==> src/rtl/mem_arbiter_pkg.sv <==
// Shared types for the two-requester RAM port arbiter: lock states and requester ids.
package mem_arbiter_pkg;

  typedef enum logic [1:0] {
    IDLE  = 2'd0,
    LOCK0 = 2'd1,
    LOCK1 = 2'd2
  } lock_state_t;

  typedef logic req_id_t;

  localparam req_id_t REQ_CPU = 1'b0;
  localparam req_id_t REQ_DBG = 1'b1;

endpackage

==> src/rtl/mem_arbiter.sv <==
// Arbitrates one byte-enable RAM port between CPU (m0) and debug (m1) with lock support.
// Define MEM_ARB_ROUND_ROBIN_EN for round-robin contention; default is fixed m0 priority.
module mem_arbiter
  import mem_arbiter_pkg::*;
#(
  parameter int DATA_WIDTH = 32,
  parameter int ADDR_WIDTH = 10
) (
  input  logic                      clk,
  input  logic                      rst_n,
  input  logic                      m0_req,
  input  logic                      m0_lock,
  input  logic [DATA_WIDTH/8-1:0]   m0_we,
  input  logic [ADDR_WIDTH-1:0]     m0_addr,
  input  logic [DATA_WIDTH-1:0]     m0_wdata,
  output logic                      m0_gnt,
  output logic                      m0_rvalid,
  output logic [DATA_WIDTH-1:0]     m0_rdata,
  input  logic                      m1_req,
  input  logic                      m1_lock,
  input  logic [DATA_WIDTH/8-1:0]   m1_we,
  input  logic [ADDR_WIDTH-1:0]     m1_addr,
  input  logic [DATA_WIDTH-1:0]     m1_wdata,
  output logic                      m1_gnt,
  output logic                      m1_rvalid,
  output logic [DATA_WIDTH-1:0]     m1_rdata,
  output logic                      ram_en,
  output logic [DATA_WIDTH/8-1:0]   ram_we,
  output logic [ADDR_WIDTH-1:0]     ram_addr,
  output logic [DATA_WIDTH-1:0]     ram_di,
  input  logic [DATA_WIDTH-1:0]     ram_do
);

  localparam int NB = DATA_WIDTH / 8;

  lock_state_t state_q, state_d;
  logic        gnt0, gnt1;
  logic        rvalid0_q, rvalid1_q;
  req_id_t     favour;

`ifdef MEM_ARB_ROUND_ROBIN_EN
  req_id_t ptr_q;

  // Pointer hands contention to whoever was not served by the latest grant.
  always_ff @(posedge clk or negedge rst_n) begin
    if (!rst_n)
      ptr_q <= REQ_CPU;
    else if (gnt0)
      ptr_q <= REQ_DBG;
    else if (gnt1)
      ptr_q <= REQ_CPU;
  end

  assign favour = ptr_q;
`else
  assign favour = REQ_CPU;
`endif

  always_ff @(posedge clk or negedge rst_n) begin
    if (!rst_n)
      state_q <= IDLE;
    else
      state_q <= state_d;
  end

  // A lock is taken only on a granted access and dropped by any cycle with lock low.
  always_comb begin
    state_d = state_q;
    case (state_q)
      IDLE: begin
        if (gnt0 && m0_lock)
          state_d = LOCK0;
        else if (gnt1 && m1_lock)
          state_d = LOCK1;
      end
      LOCK0:   if (!m0_lock) state_d = IDLE;
      LOCK1:   if (!m1_lock) state_d = IDLE;
      default: state_d = IDLE;
    endcase
  end

  // Grants are gated by rst_n so the RAM port is quiet while reset is held.
  always_comb begin
    gnt0 = 1'b0;
    gnt1 = 1'b0;
    if (rst_n) begin
      case (state_q)
        IDLE: begin
          if (m0_req && m1_req) begin
            gnt0 = (favour == REQ_CPU);
            gnt1 = (favour == REQ_DBG);
          end else begin
            gnt0 = m0_req;
            gnt1 = m1_req;
          end
        end
        LOCK0:   gnt0 = m0_req;
        LOCK1:   gnt1 = m1_req;
        default: ;
      endcase
    end
  end

  always_ff @(posedge clk or negedge rst_n) begin
    if (!rst_n) begin
      rvalid0_q <= 1'b0;
      rvalid1_q <= 1'b0;
    end else begin
      rvalid0_q <= gnt0 && (m0_we == '0);
      rvalid1_q <= gnt1 && (m1_we == '0);
    end
  end

  assign m0_gnt    = gnt0;
  assign m1_gnt    = gnt1;
  assign m0_rvalid = rvalid0_q;
  assign m1_rvalid = rvalid1_q;
  assign m0_rdata  = ram_do;
  assign m1_rdata  = ram_do;

  assign ram_en   = gnt0 | gnt1;
  assign ram_we   = gnt0 ? m0_we : (gnt1 ? m1_we : {NB{1'b0}});
  assign ram_addr = gnt1 ? m1_addr : m0_addr;
  assign ram_di   = gnt1 ? m1_wdata : m0_wdata;

endmodule

==> config.mk <==
export PLATFORM = asap7
export DESIGN_NAME = mem_arbiter
export DESIGN_NICKNAME = d
export VERILOG_FILES = /design/src/rtl/mem_arbiter_pkg.sv /design/src/rtl/mem_arbiter.sv
export SDC_FILE = /design/constraint.sdc
export NUM_CORES = 1
export LEC_CHECK = 0
export BUFFER_PORTS_ARGS = -buffer_cell BUFx4_ASAP7_75t_R
export CAP_MARGIN = 0
export CORE_UTILIZATION = 33
export CORNER = BC
export DETAILED_ROUTE_END_ITERATION = 10
export GPL_TIMING_DRIVEN = 0
export PLACE_DENSITY_LB_ADDON = 0.25
export SYNTH_ARGS = -nofsm -noshare
export SYNTH_HDL_FRONTEND = slang
export SYNTH_SLANG_ARGS = --single-unit
==> constraint.sdc <==
# times in ps, capacitances in fF
create_clock -name clk -period 320 [get_ports clk]
set_input_delay 64 -clock clk [delete_from_list [all_inputs] [get_ports clk]]
set_output_delay 64 -clock clk [all_outputs]
set_load 2 [all_outputs]
==> results.md, run 1 <==
- TritonCTS clock tree: done
- M2 usage: 0.1918
- H-tree Lvls: 1
- Post_cts resized: 0
- Post-synthesis register bit count: 4
- Max-cap viol count: 0
- Clk sinks: 4
- RSZ-0062 raised after global routing: no
- Clock buffer depth: 2
- Setup TNS: 0 ps
- First DRT Iteration DRCs: 20
- Diode count: 0
- Slowest cell delay on critical path: 25 ps
- Post-DP Area: 41.61 sq um
- Filler Cells Inserted: 320
- Post-synthesis adder-cell area fraction: 0
- Status: complete, no violations
- Final net count: 541
- CP required: 256 ps
- Worst-Skew Late Latency: 25 ps
- Post-Layout Cell Count: 463
- Cells after Synth: 191
- Vias in the first global route: 2729
- Largest family of logic cells by synthesized area: buffers and inverters
- Number of core rows: 27
- Buffers added on ports: 212
- Core Area: 53.93 sq um
- Total Routing Usage GR: 0.1102
- Chip height: around 9.4 um
- XOR/XNOR share of the synthesized area: 0
- Max Freq: 3893 MHz
- Pins over their slew limit: 0
- Pre-antenna DRT Iters: 4
- Compound-cell area share of the yosys netlist: 0.2642
- Setup violators final: 0
- Remaining routing DRC violations: 0
- ANT nets after route: 0
- Worst-path fanout max: 10
- Simple-gate share of the synthesized area: 0.2586
- Share of cells above drive strength 1: 0.7946
- DIE AREA: 89.11 sq um
- Distinct cells, synth: 19
- Placed cells: 460
- Leakage power: approximately 28 nW
- CTS hold repair buffers: 0
- GP Congestion: 0.5374
- Vias: between 2000 and 3000
- Final min period: 256.9 ps
- Post-CTS Setup Inserts: 0
- Vias per std cell: 5.717
- Commonest non-fill, non-tap cell in the layout: BUFx4
- Clock-pin slew on the worst setup and hold paths: 7 ps
- Crit path DAT: 193 ps
- Slew HR: 0.8851
- Die Wd: 9.440 um
- Worst-path cell chain: BUFx4 -> AND3x4 -> BUFx12f -> BUFx12f -> AND3x1 -> AO21x2 -> BUFx4
- Clk_skew: 0.8415 ps
- Register area share after synthesis: 0.08300
- Crit path launch type: input pin
- First-pass GRT wire length: 1.257 mm
- Cell Area, Synth: 18.27 sq um
- Finished Core Util: 0.7756
- Final HPWL DP: 775.3 um
- Gr busiest metal: M3
- VDD IR-drop max: 0.001019 V
- Pwr per Cell Area: around 5400 nW/um^2
- Layout area overhead: 129.0%
- M4 Use GR: 0.07401
- HP Class: in2async
- Worst-margin pin slew: 36.75 ps
- Most frequent cells in the layout: BUFx4 (212), BUFx2 (71), AND3x1 (44), AO21x2 (25), AO21x1 (18)
- Pin count of the biggest net entering global routing: 11
- Syn. warnings: 1
- Final instance area: 41.83 sq um
- Starting density of the core: 0.3387
- GRT M3 Usage: 0.2036
- Grt total ovfl: 0
- Syn Area/Cell: 0.09565 sq um
- Root buffer cell: BUFx2
- Routed wire length: about 840 um
- Mean routed wirelength per cell: 1.814 um
- Number of CTS-inserted buffers: 3
- Io pins: 245
- CP max-delay cell: AND3x4
- Critical setup path kind: in2out
- Final period utilization: 0.8027
- Crit. End Element: output port
- Final Hold Viols: 0
-- flip-flops by register name (all words and copies together), names as in the netlist --
| name | flops |
|---|---|
| state_q | 2 |
| m0_rvalid | 1 |
| m1_rvalid | 1 |
-- cell families (layout without fill, tap and decap cells) --
family,count (synthesis),after routing
flops,4,4
compound gates,49,49
other cells,1,4
buf+inv,86,301
simple gates,51,51
-- metrics by stage --
step / power, mW / hold slack (ps) / setup slack, ps
global route: 0.2351 / 36.41 / 58.74
global placement: 0.2077 / 59.87 / 63.56
floorplan: 0.09852 / 47.10 / 108.1
detailed placement: 0.2093 / 59.54 / 63.63
finish: 0.2277 / 37.56 / 63.15
CTS: 0.2294 / 37.26 / 63.37
-- critical path: cells and delay by family --
kind            cells  cell delay, ps
buf+inv             4              70
compound gates      1              17
simple gates        2              38
-- path summary, 6_finish.rpt --
check,from,depth (start not counted),to,slack (ps)
max,rst_n,7,ram_di[28],63
min,rst_n,1,state_q[0],38
max in group asynchronous,rst_n,1,m0_rvalid,272
min reg2reg,state_q[0],2,state_q[0],60
max reg2reg,state_q[0],4,m1_rvalid,181
min in group clk,m1_we[2],3,m1_rvalid,60
-- area by class of cell --
cell class | instances | area [sq um] | share of cell area
tap | 54 | 1.575 | 0.03764
sequential | 4 | 1.516 | 0.03625
inverter | 7 | 0.3062 | 0.007320
buffer | 79 | 6.853 | 0.1638
clock buffer | 3 | 0.2187 | 0.005228
multi-input combinational | 100 | 9.550 | 0.2283
tie | 4 | 0.1750 | 0.004183
timing repair buffer | 212 | 21.64 | 0.5173
-- routing by layer --
layer	share of wire	routed length, um	up-vias
M2	0.26	218	1180
M4	0.20	166	138
M3	0.40	337	303
M6	0	0	0
M5	0.14	118	0
M1	-	-	1026
M7	0	0	-
-- Yosys cell counts --
master       number  area share
AND2x2            1      0.0048
AND3x1           44        0.21
AND3x4            1       0.011
AO21x1           18       0.086
AO21x2           25        0.14
AO32x1            4       0.026
BUFx12f           4       0.057
BUFx2            68        0.27
BUFx3             3       0.014
BUFx4f            1      0.0064
BUFx6f            2       0.016
BUFx8             1      0.0096
DFFASRHQNx1       4       0.083
INVx1             7       0.017
NAND2x2           2       0.016
NOR2x1            1      0.0048
OA211x2           2       0.013
OR4x1             2       0.011
TIEHIx1           1      0.0024
-- power by group --
part / switching (mW) / internal (mW) / total (mW)
clock network: 0.00736 / 0.0123 / 0.0197
registers: 0.000735 / 0.0121 / 0.0129
logic: 0.0633 / 0.132 / 0.195
(Power assumes the default switching activity.)
==> run 2: changes to the inputs <==
- ABC_AREA: unset -> 1
- CORE_UTILIZATION: 33 -> 31
- clock period: 320 -> 240 ps (I/O delays scaled with it)
==> results.md, run 2 <==
- Pre-antenna DRT Iters: 4 (unchanged)
- Number of CTS-inserted buffers: 3 (unchanged)
- Total power: 0.4985 mW (+120%)
- Starting density of the core: 0.3254 (-0.01335)
- Distinct cells, synth: 23 (+4)
- CP required: 192 ps (-64 ps)
- Setup TNS: 0 ps (unchanged)
- Vias per std cell: 5.544 (-3.0%)
- Most frequent cells in the layout: BUFx4 (212), BUFx2 (70), AND3x1 (44), AO21x1 (28), AO21x2 (15)
- Finished Core Util: 0.7312 (-0.04446)
- Number of core rows: 28 (+3.7%)
- Slew HR: 0.8724 (-0.01278)
- CP max-delay cell: DFFASRHQNx1
- Worst-margin pin slew: 40.84 ps (+4.088 ps)
- DIE AREA: 97.12 sq um (+9.0%)
- Worst-path fanout max: 10 (unchanged)
- Critical setup path kind: reg2out
- Place WS: 10.18 ps (-53.45 ps)
- Most frequent cell after synthesis: BUFx2
- Commonest non-fill, non-tap cell in the layout: BUFx4
- Leakage power: 28.46 nW (+1.5%)
- Diode count: 0 (unchanged)
- Post-DP Area: 42.53 sq um (+2.2%)
- Crit. End Element: output port
- Io pins: 245 (unchanged)
- PnR worst setup slack: 7.073 ps (-56.08 ps)
- Crit path DAT: 185 ps (-8 ps)
- Pwr per Cell Area: 11600 nW/um^2 (+110%)
- Max-cap viol count: 0 (unchanged)
- Synth area leaders: BUFx2 (26%), AND3x1 (20%), AO21x1 (13%)
- Largest register FFs: 2 (unchanged)
- Remaining routing DRC violations: 0 (unchanged)
- Setup violators final: 0 (unchanged)
- Pins over their slew limit: 0 (unchanged)
- Buffers added on ports: 212 (unchanged)
- Cell taking the most area after synthesis: BUFx2
- CP endpoint: ram_di[27]
- VDD IR-drop max: 0.002410 V (+140%)
- Chip height: 9.855 um (+4.4%)
- RR Startpoint: state_q[1]
- Storage element area: 1.516 sq um (unchanged)
- ANT nets after route: 0 (unchanged)
- Final Hold Viols: 0 (unchanged)
- Syn. warnings: 1 (unchanged)
- Top_reg_cell synth: DFFASRHQNx1
- M3 Wirelength: 326 um (-3.3%)
- Root buffer cell: BUFx2
- RSZ-0062 raised after global routing: no
- M4 WL post-DR: 187 um (+13%)
- Final hold slack: 22.29 ps (-15.27 ps)
- First-pass GRT wire length: 1.295 mm (+3.0%)
- Largest Register: state_q
- Area share of the largest cell type after synthesis: 0.2553 (-0.01601)
- Worst Reg-to-Reg Cells: 6 (+2)
- Crit path launch type: flop
- Share of cells above drive strength 1: 0.7500 (-0.04462)
- Cells after Synth: 203 (+6.3%)
- Filler Cells Inserted: 327 (+2.2%)
- Worst-Skew Late Latency: 25 ps (about the same)
- Grt total ovfl: 0 (unchanged)
- Clk sinks: 4 (unchanged)
- Mean routed wirelength per cell: 1.788 um (-1.5%)
- Total Routing Usage GR: 0.1026 (-0.007560)
- R2R Path End: state_q[0]
- Crit path launch: state_q[0]
- Post-Layout Cell Count: 480 (+3.7%)
- Final min period: between 200 and 250 ps
- Wl on M2: 237 um (+8.7%)
- Final instance area: 42.98 sq um (+2.8%)
- Final period utilization: 0.9705
- Slowest cell delay on critical path: 45 ps (+20 ps)
- Multi-input logic area: 10.76 sq um (+13%)
- Vias in the first global route: 2842 (+4.1%)
- Final HPWL DP: 788.6 um (+1.7%)
- Max Freq: 4293 MHz
- First DRT Iteration DRCs: 23 (+15%)
- Layout area overhead: 124.7%
- Cell Area, Synth: 19.13 sq um (+4.7%)
- Vias: 2661 (+0.53%)
- Placed cells: 474 (+3.0%)
- Syn Area/Cell: 0.09423 sq um (-1.5%)
- GP Congestion: 0.5723 (+6.5%)
- Status: complete, no violations
- Most frequent cells after synthesis: BUFx2 (67), AND3x1 (44), AO21x1 (28)
- Post-synthesis register bit count: 4 (unchanged)
- Register area share after synthesis: 0.07927 (-0.003733)
- Final net count: 556 (+2.8%)
- Worst R2R Setup Slack: 88 ps (-93 ps)
- Core Area: 58.79 sq um (+9.0%)
- Ys async rst share: 1.000 (unchanged)
- Clock-pin slew on the worst setup and hold paths: 7 ps (about the same)
- H-tree Lvls: 1 (unchanged)
- Pin count of the biggest net entering global routing: 11 (unchanged)
- Worst-path cell chain: AND2x4 -> BUFx3 -> BUFx4f -> AND3x1 -> AO21x2 -> BUFx4
- TritonCTS clock tree: done
- Routed wire length: 858 um (+2.1%)
- Clk_skew: 0.6644 ps (-0.1771 ps)
- Clock buffer depth: 2 (unchanged)
- HP Class: in2async
- DR top layer: M5
- Die Wd: 9.855 um (+4.4%)
==> run 2: cell count changes after synthesis, sizes merged <==
cell,before,now
AOI21,0,3
NAND3,0,3
NOR2,1,4
AND2,1,3
OA211,2,0
OAI21,0,2
AND3,45,44
AOI22,0,1
BUF,79,80
INV,7,6
NOR3,0,1
OR2,0,1
OR4,2,1
==> run 2: power breakdown <==
part / total, mW / internal [mW] / switching, mW
registers: 0.0299 / 0.0254 / 0.00445
logic: 0.443 / 0.265 / 0.178
clock network: 0.0260 / 0.0164 / 0.00956
==> run 2: cells by family (layout without fill, tap and decap cells) <==
logic type,after synthesis,after routing,share of synthesized area
buf+inv,86,304,0.3559
simple gates,59,59,0.2919
compound gates,53,53,0.2706
flops,4,4,0.07927
other cells,1,4,0.002287
==> run 2: layout make-up <==
class | count | share of cell area
clock buffers | 3 | 0.005088
multi-input cells | 112 | 0.2503
well taps | 56 | 0.03799
inverters | 6 | 0.006106
repair buffers | 216 | 0.5112
tie cells | 4 | 0.004071
flip-flops and latches | 4 | 0.03528
plain buffers | 79 | 0.1499
==> run 2: worst max-delay path, delay by kind of cell, from the launching register on <==
family	cells	cell delay, ps
AO/OA/AOI/OAI	1	17
buffers and inverters	3	59
flip-flops	1	45
AND/OR/NAND/NOR	2	36
==> run 2: worst min-delay path by stage <==
stage               slack [ps]         end       start
finish                      22   m1_rvalid       rst_n
floorplan                   31   m0_rvalid       rst_n
global placement            50  state_q[0]  state_q[0]
CTS                         22  state_q[0]       rst_n
global route                21   m0_rvalid       rst_n
detailed placement          50  state_q[1]  state_q[1]
==> run 2: layer usage <==
layer / global-route usage / vias to the layer above
M2: 0.1682 / 1165
M3: 0.1756 / 304
M5: 0.06938 / 0
M7: 0 / -
M4: 0.1007 / 120
M6: 0 / 0
M1: - / 1072
==> run 2: what timing repair did <==
item | CTS | global route
gates cloned | 1 | 0
resized for setup | 1 | 1
pin swaps | 1 | 1
setup buffers | 3 | 0
hold buffers | 0 | 0
endpoints found under the setup margin | 19 | 16
==> run 3: changes to the inputs <==
- RECOVER_POWER: unset -> 25
- SKIP_CTS_REPAIR_TIMING: unset -> 1
==> results.md, run 3 (synthesized netlist as in run 2, its figures left out) <==
- Status: complete, no violations
- Total Routing Usage GR: 0.1012 (-0.001460)
- Slew HR: 0.8731 (about the same)
- Buffers added on ports: 212 (unchanged)
- Setup violators final: 0 (unchanged)
- Most frequent cells in the layout: BUFx4 (207), BUFx2 (70), AND3x1 (44), AO21x1 (28), BUFx3 (16)
- Chip height: 9.855 um (unchanged)
- First-pass GRT wire length: 1.277 mm (-1.4%)
- Crit. End Element: output port
- TritonCTS clock tree: done
- Final period utilization: 0.9941 (+0.02353)
- Worst-path fanout max: 10 (unchanged)
- Worst-margin pin slew: 40.60 ps (-0.2373 ps)
- Place WS: 10.18 ps (unchanged)
- Diode count: 0 (unchanged)
- Vias: 2691 (+1.1%)
- GP Congestion: 0.5723 (unchanged)
- Clock-pin slew on the worst setup and hold paths: 7 ps (about the same)
- Finished Core Util: 0.7448 (+0.01364)
- Largest Register: state_q
- Max Freq: 4192 MHz (-2.4%)
- Number of core rows: 28 (unchanged)
- Crit path DAT: 191 ps (+6 ps)
- Share of cells above drive strength 1: 0.7541 (+0.004060)
- Max-cap viol count: 0 (unchanged)
- Leakage power: 29.42 nW (+3.4%)
- VDD IR-drop max: 0.002585 V (+7.3%)
- Worst Reg-to-Reg Cells: 7 (+1)
- Clk sinks: 4 (unchanged)
- DIE AREA: 97.12 sq um (unchanged)
- Die Wd: 9.855 um (unchanged)
- Vias in the first global route: 2824 (-0.63%)
- Core Area: 58.79 sq um (unchanged)
- R2R Path End: state_q[0]
- Post-Layout Cell Count: 487 (+1.5%)
- Final net count: 563 (+1.3%)
- Placed cells: 474 (unchanged)
- Pwr per Cell Area: 11980 nW/um^2 (+3.3%)
- Crit path launch: state_q[1]
- Root buffer cell: BUFx2
- Io pins: 245 (unchanged)
- Worst-Skew Late Latency: 25 ps (about the same)
- Pins over their slew limit: 0 (unchanged)
- Final min period: 238.6 ps (+5.647 ps)
- Final HPWL DP: 788.6 um (unchanged)
- Routed wire length: 856 um (-0.23%)
- Final Hold Viols: 0 (unchanged)
- Commonest non-fill, non-tap cell in the layout: BUFx4
- Pin count of the biggest net entering global routing: 11 (unchanged)
- Crit path launch type: flop
- Clock buffer depth: 2 (unchanged)
- Pre-antenna DRT Iters: 2 (-2)
- Grt total ovfl: 0 (unchanged)
- RSZ-0062 raised after global routing: yes
- Setup TNS: 0 ps (unchanged)
- Critical setup path kind: reg2out
- CP required: 192 ps (about the same)
- ANT nets after route: 0 (unchanged)
- Remaining routing DRC violations: 0 (unchanged)
- Layout area overhead: 128.9%
- Worst R2R Setup Slack: 79 ps (-9 ps)
- H-tree Lvls: 1 (unchanged)
- Mean routed wirelength per cell: 1.758 um (-1.7%)
- PnR worst setup slack: 1.427 ps (-5.647 ps)
- Largest register FFs: 2 (unchanged)
- Vias per std cell: 5.526 (-0.33%)
- Total power: 0.5244 mW (+5.2%)
- RR Startpoint: state_q[1]
- Number of CTS-inserted buffers: 3 (unchanged)
- CP endpoint: ram_di[21]
- HP Class: in2async
- Starting density of the core: 0.3254 (unchanged)
- Clk_skew: 0.6965 ps (+0.03214 ps)
- First DRT Iteration DRCs: 33 (+43%)
-- run 3: cell type report --
| cell class | count | area, sq um |
|---|---|---|
| Buffer | 80 | 6.590 |
| Tie cell | 4 | 0.1750 |
| Timing Repair Buffer | 222 | 22.63 |
| Multi-Input combinational cell | 112 | 10.76 |
| Sequential cell | 4 | 1.516 |
| Fill cell | 322 | 15.00 |
| Inverter | 6 | 0.2624 |
| Tap cell | 56 | 1.633 |
| Clock buffer | 3 | 0.2187 |
-- run 3: critical path: stages, from the launching register on --
cell and delay [ps]:
DFFASRHQNx1 41, BUFx6f 17, AOI21x1 22, BUFx6f 21, BUFx12f 15, AND3x1 17, AO21x2 12, BUFx4 18
-- run 3: through the flow --
step                      hold slack, ps  instance area [sq um]
final                              22.61                  43.78
after global routing               21.65                  43.78
after detailed placement           50.13                  42.53
after CTS                          22.35                  42.75
after floorplan                    31.10                  19.26
after global placement             49.83                  42.53
-- run 3: worst min path at each step --
stage          cells after the start  startpoint  slack [ps]    endpoint
2_1_floorplan                      0       rst_n          31   m0_rvalid
3_3_place_gp                       1  state_q[0]          50  state_q[0]
3_5_place_dp                       2  state_q[1]          50  state_q[1]
4_1_cts                            1       rst_n          22  state_q[0]
5_1_grt                            1       rst_n          22   m0_rvalid
6_report                           1       rst_n          23   m1_rvalid
-- run 3: where the power goes --
group,switching (mW),internal (mW)
Clock,0.00967,0.0164
Sequential,0.00471,0.0254
Combinational,0.183,0.285
-- run 3: routing by layer --
layer / vias to the layer above / wire, um / global-route usage
M7: - / 0 / 0
M5: 0 / 106 / 0.06938
M2: 1181 / 234 / 0.1633
M6: 0 / 0 / 0
M1: 1086 / - / -
M4: 122 / 184 / 0.1007
M3: 302 / 330 / 0.1734
